<file path="config.mk">
export PLATFORM = ihp-sg13g2
export DESIGN_NAME = instruction_fetch_queue
export DESIGN_NICKNAME = d
export VERILOG_FILES = /design/src/rtl/instruction_fetch_queue.sv
export SDC_FILE = /design/constraint.sdc
export NUM_CORES = 1
export LEC_CHECK = 0
export BUFFER_PORTS_ARGS = -buffer_cell sg13g2_buf_2
export CAP_MARGIN = 20
export CORE_AREA = 20 20 321 324
export CTS_BUF_LIST = sg13g2_buf_16
export DETAILED_ROUTE_END_ITERATION = 8
export DIE_AREA = 0 0 341 344
export HOLD_SLACK_MARGIN = 0.1
export PLACE_DENSITY = 0.89
export SETUP_SLACK_MARGIN = 0.15
export SYNTH_ARGS = -nofsm -noshare
export SYNTH_HDL_FRONTEND = slang
export SYNTH_SLANG_ARGS = --single-unit
</file>
<file path="constraint.sdc">
create_clock -name clk -period 1.96 [get_ports clk]
set_clock_uncertainty 0.2 [all_clocks]
set_input_delay 0.196 -clock clk [delete_from_list [all_inputs] [get_ports clk]]
set_output_delay 0.196 -clock clk [all_outputs]
set_load 0.02 [all_outputs]
</file>
<file path="src/rtl/instruction_fetch_queue.sv">
// Block fetcher feeding a circular instruction queue drained one entry per cycle to the decoder.
// Optional performance counters are compiled in when IFQ_PERF_CTR_EN is defined.
module instruction_fetch_queue #(
  parameter int unsigned FETCH_WIDTH = 2,
  parameter int unsigned QUEUE_DEPTH = 8,
  parameter logic [31:0] RESET_PC    = 32'h0000_0060,
  localparam int unsigned READ_WIDTH = 32 * FETCH_WIDTH
) (
  input  logic                           clk,
  input  logic                           rst,
  input  logic                           fls,
  input  logic [31:0]                    flush_pc_i,
  input  logic [READ_WIDTH-1:0]          mem_rdata_i,
  input  logic                           mem_resp_i,
  output logic [31:0]                    mem_address_o,
  output logic                           mem_read_o,
  output logic                           inst_valid_o,
  output logic [31:0]                    inst_o,
  output logic [31:0]                    inst_pc_o,
  input  logic                           decoder_rdy_i,
  output logic [$clog2(QUEUE_DEPTH):0]   count_o
`ifdef IFQ_PERF_CTR_EN
  ,
  output logic [31:0]                    fetch_cnt_o,
  output logic [31:0]                    discard_cnt_o
`endif
);

  localparam int unsigned OFF = $clog2(FETCH_WIDTH) + 2;
  localparam int unsigned PW  = $clog2(QUEUE_DEPTH);
  localparam int unsigned CW  = PW + 1;
  localparam logic [31:0] BLOCK_MASK = ~((32'd1 << OFF) - 32'd1);

  typedef enum logic [1:0] {StIdle, StReq, StDiscard} state_e;

  state_e        state;
  logic [31:0]   fetch_pc;
  logic [31:0]   mem_address;
  logic          mem_read;
  logic [PW-1:0] head;
  logic [PW-1:0] tail;
  logic [CW-1:0] count;
  logic [31:0]   inst_mem [QUEUE_DEPTH];
  logic [31:0]   pc_mem   [QUEUE_DEPTH];

  logic          deq;
  logic          accept;
  logic [31:0]   fetch_k;
  logic [31:0]   count_after;
  logic          issue_ok;
  logic [CW-1:0] enq_n;

  // Handshake, word offset inside the block, and room check against the post-dequeue count.
  always_comb begin
    deq         = (count != '0) && decoder_rdy_i;
    accept      = (state == StReq) && mem_resp_i && !fls;
    fetch_k     = (fetch_pc >> 2) & (FETCH_WIDTH - 1);
    count_after = 32'(count) - 32'(deq);
    issue_ok    = (32'(QUEUE_DEPTH) - count_after) >= (32'(FETCH_WIDTH) - fetch_k);
    enq_n       = accept ? CW'(32'(FETCH_WIDTH) - fetch_k) : '0;
  end

  // Queue storage: words k..FETCH_WIDTH-1 of an accepted block land at consecutive slots.
  always_ff @(posedge clk) begin
    if (accept) begin
      for (int unsigned i = 0; i < FETCH_WIDTH; i++) begin
        if (i >= fetch_k) begin
          inst_mem[tail + PW'(i - fetch_k)] <= mem_rdata_i[32*i +: 32];
          pc_mem[tail + PW'(i - fetch_k)]   <= mem_address + 32'(4 * i);
        end
      end
    end
  end

  // Fetch FSM, queue pointers and occupancy; flush wins over response and dequeue.
  always_ff @(posedge clk) begin
    if (rst) begin
      state       <= StIdle;
      fetch_pc    <= RESET_PC;
      mem_address <= '0;
      mem_read    <= 1'b0;
      head        <= '0;
      tail        <= '0;
      count       <= '0;
    end else begin
      if (fls) begin
        head     <= '0;
        tail     <= '0;
        count    <= '0;
        fetch_pc <= flush_pc_i;
      end else begin
        head  <= head + PW'(deq);
        tail  <= tail + enq_n[PW-1:0];
        count <= count + enq_n - CW'(deq);
      end

      case (state)
        StIdle: begin
          if (!fls && issue_ok) begin
            state       <= StReq;
            mem_read    <= 1'b1;
            mem_address <= fetch_pc & BLOCK_MASK;
          end
        end
        StReq: begin
          if (mem_resp_i) begin
            state    <= StIdle;
            mem_read <= 1'b0;
            if (!fls) fetch_pc <= mem_address + 32'(4 * FETCH_WIDTH);
          end else if (fls) begin
            // Request stays outstanding; its data must be swallowed.
            state <= StDiscard;
          end
        end
        StDiscard: begin
          if (mem_resp_i) begin
            state    <= StIdle;
            mem_read <= 1'b0;
          end
        end
        default: state <= StIdle;
      endcase
    end
  end

  // Head of queue and memory request outputs.
  always_comb begin
    inst_valid_o  = (count != '0);
    inst_o        = inst_mem[head];
    inst_pc_o     = pc_mem[head];
    count_o       = count;
    mem_address_o = mem_address;
    mem_read_o    = mem_read;
  end

`ifdef IFQ_PERF_CTR_EN
  logic [31:0] fetch_cnt;
  logic [31:0] discard_cnt;

  // Accepted and dropped response counters; untouched by flush.
  always_ff @(posedge clk) begin
    if (rst) begin
      fetch_cnt   <= '0;
      discard_cnt <= '0;
    end else begin
      if (accept) fetch_cnt <= fetch_cnt + 32'd1;
      if (mem_resp_i && ((state == StReq && fls) || state == StDiscard)) begin
        discard_cnt <= discard_cnt + 32'd1;
      end
    end
  end

  assign fetch_cnt_o   = fetch_cnt;
  assign discard_cnt_o = discard_cnt;
`endif

endmodule

</file>
Word level (Yosys, flattened, before mapping)
Memory sizes are Yosys's and may differ from the RTL's. A register that Yosys moved wholly into a read port is not among the register bits.
Cells that the tools add are included.
Widths: inputs -> output; s select.
{"block": "op_classes", "n_lt_le_gt_ge": 3, "reduce_logical": 13, "muxes": 21, "addsub": 13, "n_eq_ne": 6}
{"op": "$mux 32", "count": 4}
{"op": "$add 32x3->32 const B", "count": 1}
{"op": "$add 32x4->32 const B", "count": 1}
{"op": "$ge 32x32->1", "count": 1}
{"op": "$add 3x3->3", "count": 3}
{"op": "$mux 1", "count": 8}
{"op": "$mux 2", "count": 4}
{"op": "$mux 3", "count": 2}
{"op": "$pmux 2 s3", "count": 1}
{"op": "$reduce_and 3->1", "count": 2}
{"op": "$sub 5x5->6 const A", "count": 1}
{"op": "$sub 4x1->5", "count": 1}
{"op": "$add 4x4->4", "count": 1}
{"op": "$logic_and 1x1->1", "count": 4}
{"op": "$mux 4", "count": 1}
{"op": "$ne 2x2->1 const B", "count": 2}
{"op": "$reduce_bool 4->1", "count": 1}
{"op": "$reduce_or 2->1", "count": 2}
{"op": "$sub 1x1->2 const A", "count": 2}
{"op": "$sub 4x1->4", "count": 1}
{"op": "$add 3x1->3", "count": 1}
{"op": "$ne 3x3->1 const B", "count": 1}
{"op": "$sub 2x1->3 const A", "count": 1}
{"op": "$eq 2x1->1 const B", "count": 1}
{"op": "other kinds (8)", "count": 9}
{"block": "totals", "n_memories": 2, "wordCells": 65, "ff_bits": 74, "ramBits": 512, "input_bits": 101}
{"name": "inst_mem", "words": 8, "word_bits": 32, "rd": 1, "rd_ports_with_merged_regs": 1, "wr": 2, "line_no": "43", "rtl": "logic [31:0] inst_mem [QUEUE_DEPTH];"}
{"name": "pc_mem", "words": 8, "word_bits": 32, "rd": 1, "rd_ports_with_merged_regs": 1, "wr": 2, "line_no": "44", "rtl": "logic [31:0] pc_mem [QUEUE_DEPTH];"}

Longest topological paths before layout
Gate-level depths: netlist (run 1).
{"block": "depth", "word_depth": 8, "mapped_depth": 10}

Worst setup path before layout (run 1)
No wires, ideal clock.
{"block": "synth_path", "path_kind": "reg-to-reg", "start": "register mem_address[16] (netlist: mem_address_o[16])", "end": "register fetch_pc[30]", "n_path_buf": 3, "slack_ns": 0.390, "stages_incl_launch_ff": 9, "arrival_ns": 1.249, "path_cell_list": "dfrbpq_1 > buf_16 > nand4_1 > buf_4 > nor4_2 > buf_8 > nand4_1 > or4_1 > nand3b_1"}
{"block": "synth_via", "elab_chain_cells": 4}
{"item": "from (decl)", "line_no": "38", "rtl": "logic [31:0] mem_address;"}
{"item": "from (signal assigned)", "line_no": "102", "rtl": "mem_address <= fetch_pc & BLOCK_MASK;"}
{"item": "$add 32x4->32", "line_no": "109", "rtl": "if (!fls) fetch_pc <= mem_address + 32'(4 * FETCH_WIDTH);"}
{"item": "$mux 32", "line_no": "109"}
{"item": "$mux 32", "line_no": "106", "rtl": "if (mem_resp_i) begin"}
{"item": "$mux 32", "line_no": "97", "rtl": "case (state)"}
{"item": "to (signal assigned)", "line_no": "90", "rtl": "fetch_pc <= flush_pc_i;"}
{"item": "to (signal assigned)", "line_no": "109"}
{"item": "to (decl)", "line_no": "37", "rtl": "logic [31:0] fetch_pc;"}
No other way between the ends.
A chain may end at the register's enable or synchronous reset.

Final worst setup path (run 1)
{"block": "layout_path", "start": "register state[0]", "end": "register fetch_pc[5]"}
{"block": "layout_via", "elab_chain_cells": 2}
{"item": "from (decl)", "line_no": "36", "rtl": "state_e state;"}
{"item": "from (signal assigned)", "line_no": "78", "rtl": "state <= StIdle;"}
{"item": "from (signal assigned)", "line_no": "100", "rtl": "state <= StReq;"}
{"item": "from (signal assigned)", "line_no": "107", "rtl": "state <= StIdle;"}
{"item": "$eq 2x1->1", "line_no": "97"}
{"item": "$mux 32", "line_no": "97"}
No other way between the ends.

==> flow_summary.json, run 1 <==
{
  "status": "finished, violations left",
  "failed_checks": "fanout limit",
  "dr.first_iter.drc_count": 1822,
  "clk_pin_slew_ns": 0.03,
  "power_frac_seq_pct": 55.9,
  "die_area_sq_um": 117300,
  "fin_setup_tns_ns": 0,
  "num_vias": 23370,
  "tritoncts": "built",
  "start_util_pct": 61.01,
  "worst_setup_path_start_kind": "flop",
  "antenna_left": 0,
  "min_period_ns": 1.823,
  "drive_gt1_share_pct": 15.20,
  "final_nets": 3534,
  "place.gp.congestion": 0.5323,
  "slew_violations": 0,
  "finalWirelength_microns": 128700,
  "yosysSeqAreaShare_pct": 50.83,
  "crit_required_ns": 1.98,
  "worstSkewPairLatency_ns": 0.35,
  "grt_max_degree": 17,
  "cpMaxStageDelayCell": "o21ai_1",
  "p_switching_mw": 5.124,
  "relSlewSlack_pct": 86.45,
  "tightest_slew_ns": 0.3398,
  "cap_violations": 0,
  "leakagePower_nw": 2017,
  "core_sq_um": 89730,
  "worstPathCellList": "nand3b_1 -> buf_1 -> buf_1 -> buf_1 -> buf_1 -> buf_1 -> buf_1 -> o21ai_1 -> a21oi_1 -> nand2b_1",
  "rsz0062_at_grt": "true",
  "avgSynthCellArea_sq_um": 22.39,
  "syn2layout_area_growth_pct": 23.87,
  "cts_root_buffer": "buf_16",
  "switching_share_pct": 17.06,
  "syn_inst": 2445,
  "yosysTopAreaCellShare_pct": 50.83,
  "drc": 0,
  "synth.distinct_cells": 38,
  "synth_area_leaders": "dfrbpq_1 (51%), mux2_1 (21%), mux4_1 (8.6%)",
  "gr-total-overflow": 0,
  "power.share.clock_pct": 36.2,
  "diodes": 0,
  "max_freq_ghz": 0.5487,
  "drv_fanout": 1,
  "yosysWarnings": 1,
  "intPower_mw": 24.90,
  "nWellTaps": 0,
  "p_per_area_nw_per_um2": 442.8,
  "worstPathArrival_ns": 1.84,
  "fin_crit_sh_pct": 92.99,
  "grt_pass1_vias": 23130,
  "hold_ws_ns": 0.1050,
  "vdd_drop_max_mv": 7.623,
  "crit_top_cell": "buf_1",
  "ys_ff_latch": 568,
  "clock_sinks": 568,
  "antenna_found_initial": 0,
  "worstPathMaxFanout": 8,
  "fp-row-count": 79,
  "hpwl_microns": 83010,
  "setup_viol": 0,
  "track_usage_pct": 13.63,
  "cts_max_level": 4,
  "hold_viol_final": 0,
  "end_kind": "flop",
  "port_buffers": 195,
  "routedWlPerCell_microns": 37.43,
  "drt-vias-per-instance": 6.792,
  "hp-class": "reg -> reg",
  "syn_area_sq_um": 54750,
  "synthTopCellsByCount": "mux2_1 (642), dfrbpq_1 (568), nor2_1 (187)",
  "die_height_microns": 344,
  "synth_area_leader_cell": "dfrbpq_1",
  "p_comb_share_pct": 8.0,
  "critical_path.max_stage_delay_ns": 0.25,
  "crit_type": "reg -> reg",
  "grt_pass1_wl_microns": 185600,
  "numCtsBuffers": 88,
  "clockBufferDepth": 3,
  "die_x_microns": 341,
  "yosysMostFrequentCell": "mux2_1",
  "synthFlopType": "dfrbpq_1",
  "io_pins": 203,
  "drtPass1Iterations": 5
}
## what timing repair did
item	in CTS	in global routing
pin swaps	2	10
setup buffers	14	18
endpoints found under the hold margin	302	0
endpoints found under the setup margin	248	434
hold buffers	101	0
gates resized for setup	85	88
## path summary, 6_finish.rpt
| check | start | endpoint | slack [ns] | cells past startpoint |
|---|---|---|---|---|
| setup reg to reg | state[0] | fetch_pc[5] | 0.14 | 10 |
| hold / removal | pc_mem[2][7] | pc_mem[2][7] | 0.10 | 2 |
| setup / recovery | state[0] | fetch_pc[5] | 0.14 | 10 |
| hold reg to reg | pc_mem[2][7] | pc_mem[2][7] | 0.10 | 2 |
## per-layer routing
metal / routed length [microns] / global-route usage (%) / vias to the layer above
Metal1: - / - / 10630
Metal4: 11290 / 1.711 / 23
Metal2: 68030 / 36.02 / 11360
Metal5: 113 / 0 / -
Metal3: 49310 / 18.85 / 1349
## flip-flops by register name, indices dropped and copies added (netlist names)
signal / flops
inst_mem: 256
pc_mem: 240
fetch_pc: 30
mem_address_o: 29
count_o: 4
head: 3
tail: 3
state: 2
mem_read_o: 1
## cells in the final DEF, fill, tap and decap left out, drive strengths merged, types with 12 or more instances in the layout
cell type | synthesis | layout
or2 | 12 | 12
o21ai | 43 | 43
nand3 | 20 | 20
a22oi | 16 | 16
mux2 | 642 | 642
nor3 | 46 | 46
inv | 12 | 12
nand2 | 50 | 50
mux4 | 124 | 124
nand4 | 15 | 15
a21o | 13 | 13
dlygate4sd3 | 0 | 101
nor2 | 190 | 190
nor2b | 141 | 141
buf | 316 | 639
dfrbpq | 568 | 568
nand2b | 12 | 12
tiehi | 1 | 568
xor2 | 16 | 16
a21oi | 154 | 154
## cell type report
cell class,instances,area [sq um]
clock buffer,97,4400
fill,3001,21920
sequential,568,27830
timing repair buffer,643,7766
multi-input combinational,1547,23590
inverter,12,65.32
tie,573,4159
## power groups by stage
| stage | combinational, mW | clock (mW) | sequential, mW |
|---|---|---|---|
| after detailed placement | 2.03 | 0 | 16.9 |
| after floorplan | 1.46 | 0 | 16.8 |
| after global routing | 2.55 | 11.2 | 16.8 |
| after global placement | 1.96 | 0 | 16.8 |
| after CTS | 2.24 | 10.7 | 16.8 |
| final | 2.39 | 10.9 | 16.8 |
## metrics by stage
| stage | cells | total power, mW | util (%) | instance area (sq um) | setup WS (ns) |
|---|---|---|---|---|---|
| 4_1_cts | 3422 | 29.74 | 74.86 | 67170 | 0.1197 |
| 2_1_floorplan | 3016 | 18.24 | - | 58890 | 0.3898 |
| 3_5_place_dp | 3210 | 18.91 | 67.24 | 60330 | -0.1062 |
| 6_report | 3440 | 30.03 | 75.58 | 67810 | 0.1374 |
| 3_3_place_gp | 3210 | 18.80 | 67.24 | 60330 | -0.06518 |
| 5_1_grt | 3440 | 30.59 | 75.58 | 67810 | 0.07864 |
## critical path, delay by kind of cell, from the launching register on
kind | cells | cell delay, ns
buffers and inverters | 6 | 0.61
AOI/OAI and AO/OA | 2 | 0.42
and+or+nand+nor | 2 | 0.25
DFF | 1 | 0.23
## kinds of logic after synthesis
family / count (synthesis) / synth area share, %
muxes: 766 / 29.91
DFF: 568 / 50.83
and+or+nand+nor: 523 / 8.279
buffers and inverters: 328 / 6.227
AOI/OAI and AO/OA: 231 / 4.016
xor gates and xnor gates: 27 / 0.7159
other: 2 / 0.02651
Note: power is estimated with default switching activity, not from simulation.
==> run 2: changes to the inputs <==
--- a/config.mk
+++ b/config.mk
@@ -6,13 +6,14 @@
 export NUM_CORES = 1
 export LEC_CHECK = 0
 export BUFFER_PORTS_ARGS = -buffer_cell sg13g2_buf_2
-export CAP_MARGIN = 20
+export CAP_MARGIN = 10
 export CORE_AREA = 20 20 321 324
 export CTS_BUF_LIST = sg13g2_buf_16
 export DETAILED_ROUTE_END_ITERATION = 8
 export DIE_AREA = 0 0 341 344
 export HOLD_SLACK_MARGIN = 0.1
 export PLACE_DENSITY = 0.89
+export RECOVER_POWER = 25
 export SETUP_SLACK_MARGIN = 0.15
 export SYNTH_ARGS = -nofsm -noshare
 export SYNTH_HDL_FRONTEND = slang
==> flow_summary.json, run 2 (synthesis gave the netlist of run 1 again) <==
{
  "status": "finished, violations left",
  "failed_checks": "fanout limit",
  "place.gp.congestion": 0.5323,
  "hp-class": "reg -> reg",
  "diodes": 0,
  "worstSkewPairLatency_ns": 0.35,
  "cts_max_level": 4,
  "hold_viol_final": 0,
  "dr.first_iter.drc_count": 1872,
  "hpwl_microns": 83010,
  "largest_register_ffs": 256,
  "nWellTaps": 0,
  "hold_end": "pc_mem[2][7]",
  "fin_cells": 3440,
  "cpMaxStageDelayCell": "dfrbpq_1",
  "reg2reg_slack_ns": 0.06,
  "top_register": "inst_mem",
  "drv_fanout": 1,
  "slew_violations": 0,
  "num_vias": 23280,
  "hold_depth": 2,
  "cap_violations": 0,
  "end_kind": "flop",
  "clockBufferDepth": 3,
  "rr_endpoint": "fetch_pc[31]",
  "tritoncts": "built",
  "nFillCells": 3020,
  "drt-vias-per-instance": 6.768,
  "worstPathMaxFanout": 8,
  "min_period_ns": 1.896,
  "reg.largest.list": "inst_mem: 256 flops, pc_mem: 240 flops, fetch_pc: 30 flops",
  "io_pins": 203,
  "core_sq_um": 89730,
  "utilization_pct": 75.52,
  "die_height_microns": 344,
  "grt_pass1_vias": 23130,
  "drtPass1Iterations": 5,
  "rsz0062_at_grt": "true",
  "hold_ws_ns": 0.1017,
  "most-common-layout-cells": "mux2_1 (626), tiehi (568), dfrbpq_1 (564), buf_2 (239), nor2_1 (188)",
  "grt_pass1_wl_microns": 185600,
  "crit_required_ns": 1.96,
  "gr-total-overflow": 0,
  "numCtsBuffers": 88,
  "p_per_area_nw_per_um2": 443.2,
  "finalWirelength_microns": 128700,
  "leakagePower_nw": 2015,
  "drc": 0,
  "die_x_microns": 341,
  "cts_root_buffer": "buf_16",
  "dp_slack_ns": -0.1062,
  "crit_family": "simple AND/OR/NAND/NOR gates",
  "fin_crit_sh_pct": 96.73,
  "relSlewSlack_pct": 86.62,
  "grt_max_degree": 17,
  "worstPathArrival_ns": 1.89,
  "final_nets": 3534,
  "min_from": "pc_mem[2][7]",
  "timing.rr.start": "mem_address_o[8]",
  "port_buffers": 195,
  "vdd_drop_max_mv": 7.670,
  "drive_gt1_share_pct": 14.45,
  "routedWlPerCell_microns": 37.40,
  "dp_cells": 3210,
  "antenna_left": 0,
  "fp-row-count": 79,
  "start_util_pct": 61.01,
  "die_area_sq_um": 117300,
  "crit_type": "reg -> reg",
  "clk_pin_slew_ns": 0.03,
  "critical_path.max_stage_delay_ns": 0.35,
  "worstPathCellList": "nand4_1 -> buf_2 -> nor4_2 -> buf_2 -> buf_1 -> nand4_1 -> xor2_1 -> a221oi_1",
  "final_common_cell": "mux2_1",
  "setup_ws_ns": 0.06404,
  "worst_setup_path_start_kind": "flop",
  "antenna_found_initial": 0,
  "clock_sinks": 568,
  "setup_viol": 0,
  "tightest_slew_ns": 0.3356,
  "fin_setup_tns_ns": 0,
  "max_freq_ghz": 0.5274,
  "syn2layout_area_growth_pct": 23.78,
  "track_usage_pct": 13.63,
  "crit_buf_inv": 3,
  "r2r_cells": 8
}
-- run 2: changes by cell type in the layout (fill, tap and decap cells not counted) --
cell / previous run / this run
buf_1: 162 / 186
buf_2: 263 / 239
dfrbpq_1: 563 / 564
dfrbpq_2: 5 / 4
nor2_1: 187 / 188
nor2_2: 3 / 2
-- run 2: metal layers --
| layer | vias up | track usage [%] | share of wire [%] | routed length (microns) |
|---|---|---|---|---|
| Metal1 | 10630 | - | - | - |
| Metal2 | 11300 | 36.02 | 53 | 67630 |
| Metal3 | 1345 | 18.85 | 38 | 49500 |
| Metal4 | 7 | 1.711 | 8.9 | 11520 |
| Metal5 | - | 0 | 0.0093 | 12 |
-- run 2: area by class of cell --
cell class | instances | area (sq um) | share of cell area [%]
inverter | 12 | 65.32 | 0.09639
sequential | 568 | 27830 | 41.07
clock buffer | 97 | 4400 | 6.493
timing repair buffer | 643 | 7722 | 11.40
multi-input combinational | 1547 | 23590 | 34.81
tie | 573 | 4159 | 6.137
-- run 2: worst max-delay path by stage --
stage	startpoint	endpoint	slack, ns	cells past startpoint
floorplan	mem_address_o[16]	fetch_pc[30]	0.39	8
global placement	mem_resp_i	inst_mem[7][26]	-0.07	10
detailed placement	mem_resp_i	inst_mem[7][25]	-0.11	10
CTS	state[0]	pc_mem[6][7]	0.12	7
global route	state[0]	inst_mem[7][1]	0.02	10
finish	mem_address_o[8]	fetch_pc[31]	0.06	8
-- run 2: worst min-delay path, cell delays in order, from the launching register on --
cell and delay (ns):
dfrbpq_1 0.18, nand2_1 0.04, o21ai_1 0.04
-- run 2: report_power, final --
group          switching, mW  internal [mW]
Sequential             0.274           16.5
Combinational           1.18           1.21
Clock                   3.68           7.18
-- run 2: timing repair --
item | CTS | global route
endpoints found under the setup margin | 248 | 434
pin swaps | 2 | 10
endpoints found under the hold margin | 302 | 0
hold buffers | 101 | 0
gates resized for setup | 85 | 88
setup buffers | 14 | 18
-- run 2: stage by stage --
step / total power [mW] / cell area, sq um
3_3_place_gp: 18.80 / 60330
5_1_grt: 30.58 / 67760
4_1_cts: 29.74 / 67170
6_report: 30.03 / 67760
3_5_place_dp: 18.91 / 60330
2_1_floorplan: 18.24 / 58890
==> run 3: changes to the inputs <==
--- a/config.mk
+++ b/config.mk
@@ -7,12 +7,12 @@
 export LEC_CHECK = 0
 export BUFFER_PORTS_ARGS = -buffer_cell sg13g2_buf_2
 export CAP_MARGIN = 10
-export CORE_AREA = 20 20 321 324
+export CORE_AREA = 20 20 312 315
 export CTS_BUF_LIST = sg13g2_buf_16
 export DETAILED_ROUTE_END_ITERATION = 8
-export DIE_AREA = 0 0 341 344
+export DIE_AREA = 0 0 332 335
 export HOLD_SLACK_MARGIN = 0.1
-export PLACE_DENSITY = 0.89
+export PLACE_DENSITY = 0.94
 export RECOVER_POWER = 25
 export SETUP_SLACK_MARGIN = 0.15
 export SYNTH_ARGS = -nofsm -noshare
==> constraint.sdc (replaced) <==
create_clock -name clk -period 2.2 [get_ports clk]
set_clock_uncertainty 0.2 [all_clocks]
set_input_delay 0.22 -clock clk [delete_from_list [all_inputs] [get_ports clk]]
set_output_delay 0.22 -clock clk [all_outputs]
set_load 0.02 [all_outputs]
==> flow_summary.json, run 3 (synthesis gave the netlist of run 1 again) <==
{
  "status": "finished, violations left",
  "failed_checks": "fanout limit",
  "largest_register_ffs": 256,
  "drc": 0,
  "max_freq_ghz": 0.4792,
  "core_sq_um": 84940,
  "die_x_microns": 332,
  "fp-row-count": 77,
  "hpwl_microns": 84130,
  "numCtsBuffers": 88,
  "worstPathArrival_ns": 2.08,
  "hp-class": "reg -> reg",
  "fin_crit_sh_pct": 94.86,
  "metal4_length_microns": 13930,
  "rsz0062_at_grt": "true",
  "crit_type": "reg -> reg",
  "die_area_sq_um": 111200,
  "crit_required_ns": 2.19,
  "min_period_ns": 2.087,
  "cts_max_level": 4,
  "wl_metal3_microns": 49000,
  "final_nets": 3520,
  "nWellTaps": 0,
  "setup_viol": 0,
  "grt_pass1_wl_microns": 194500,
  "drive_gt1_share_pct": 11.06,
  "top_layer": "Metal5",
  "hold_viol_final": 0,
  "worstSkewPairLatency_ns": 0.33,
  "dpl_cell_area_sq_um": 60140,
  "tightest_slew_ns": 0.3623,
  "r2r_cells": 8,
  "antenna_found_initial": 0,
  "min_from": "inst_mem[5][4]",
  "setup_ws_ns": 0.1130,
  "clock_sinks": 568,
  "port_buffers": 195,
  "die_height_microns": 335,
  "cap_violations": 0,
  "hold_end": "inst_mem[5][4]",
  "gr-total-overflow": 0,
  "reg2reg_slack_ns": 0.11,
  "top_register": "inst_mem",
  "p_per_area_nw_per_um2": 402.9,
  "diodes": 0,
  "syn2layout_area_growth_pct": 21.26,
  "vdd_drop_max_mv": 14.92,
  "timing.rr.start": "state[1]",
  "hold_depth": 2,
  "wl_metal2_microns": 70430,
  "tritoncts": "built",
  "grt_pass1_vias": 23510,
  "design_area_sq_um": 66380,
  "utilization_pct": 78.15,
  "track_usage_pct": 15.07,
  "worst_setup_path_start_kind": "flop",
  "io_pins": 203,
  "worstPathMaxFanout": 8,
  "routedWlPerCell_microns": 38.98,
  "reg.largest.list": "inst_mem: 256 flops, pc_mem: 240 flops, fetch_pc: 30 flops",
  "fin_setup_tns_ns": 0,
  "final_common_cell": "mux2_1",
  "clk_pin_slew_ns": 0.03,
  "dp_slack_ns": 0.1533,
  "slew_violations": 0,
  "end_kind": "flop",
  "clockBufferDepth": 3,
  "leakagePower_nw": 1767,
  "drtPass1Iterations": 5,
  "antenna_left": 0,
  "finalWirelength_microns": 133600,
  "dr.first_iter.drc_count": 2270,
  "num_vias": 23840,
  "drt-vias-per-instance": 6.958,
  "start_util_pct": 64.45,
  "place.gp.congestion": 0.5577,
  "cts_root_buffer": "buf_16",
  "drv_fanout": 1,
  "rr_endpoint": "pc_mem[3][17]",
  "relSlewSlack_pct": 85.55,
  "most-common-layout-cells": "mux2_1 (642), tiehi (568), dfrbpq_1 (567), buf_1 (248), buf_2 (234)",
  "grt_max_degree": 17
}
## run 3: layout make-up
class | instances | area (sq um)
sequential | 568 | 27830
multi-input combinational | 1547 | 23490
fill | 2704 | 18560
timing repair buffer | 629 | 6445
clock buffer | 97 | 4400
tie | 573 | 4159
inverter | 12 | 65.32
## run 3: per-stage QoR
step,power (mW),std cells,hold WS (ns)
finish,26.75,3426,0.1001
global route,27.23,3426,0.1086
CTS,26.52,3420,0.1023
detailed placement,16.84,3213,0.08378
global placement,16.74,3213,0.07594
floorplan,16.25,3016,0.06225
## run 3: critical path: stages, from the launching register on
cell,delay [ns]
dfrbpq_1,0.21
nand3b_1,0.12
buf_2,0.15
nor2_1,0.21
nand2b_1,0.20
nand2b_1,0.17
buf_1,0.19
buf_1,0.26
mux2_1,0.24
## run 3: how the worst max path moves through the flow
stage	startpoint	to	slack, ns	cells past startpoint
finish	state[1]	pc_mem[3][17]	0.11	8
global route	state[1]	pc_mem[3][17]	0.07	8
global placement	mem_resp_i	pc_mem[2][18]	0.22	8
CTS	head[2]	inst_o[14]	0.15	5
detailed placement	mem_resp_i	pc_mem[2][20]	0.15	8
floorplan	mem_address_o[16]	fetch_pc[30]	0.63	8
## run 3: where the power goes
part	internal, mW	switching, mW
Combinational	1.04	1.07
Clock	6.40	3.28
Sequential	14.7	0.250
## run 3: timing repair
| action | in CTS | in global routing |
|---|---|---|
| setup buffers | 0 | 6 |
| endpoints found under the hold margin | 300 | 0 |
| endpoints found under the setup margin | 53 | 156 |
| pin swaps | 0 | 4 |
| gates resized for setup | 7 | 31 |
| hold buffers | 110 | 0 |
## run 3: per-layer routing
metal	vias to the layer above	track usage, %
Metal4	28	2.556
Metal1	10590	-
Metal5	-	0
Metal3	1668	19.46
Metal2	11550	40.92
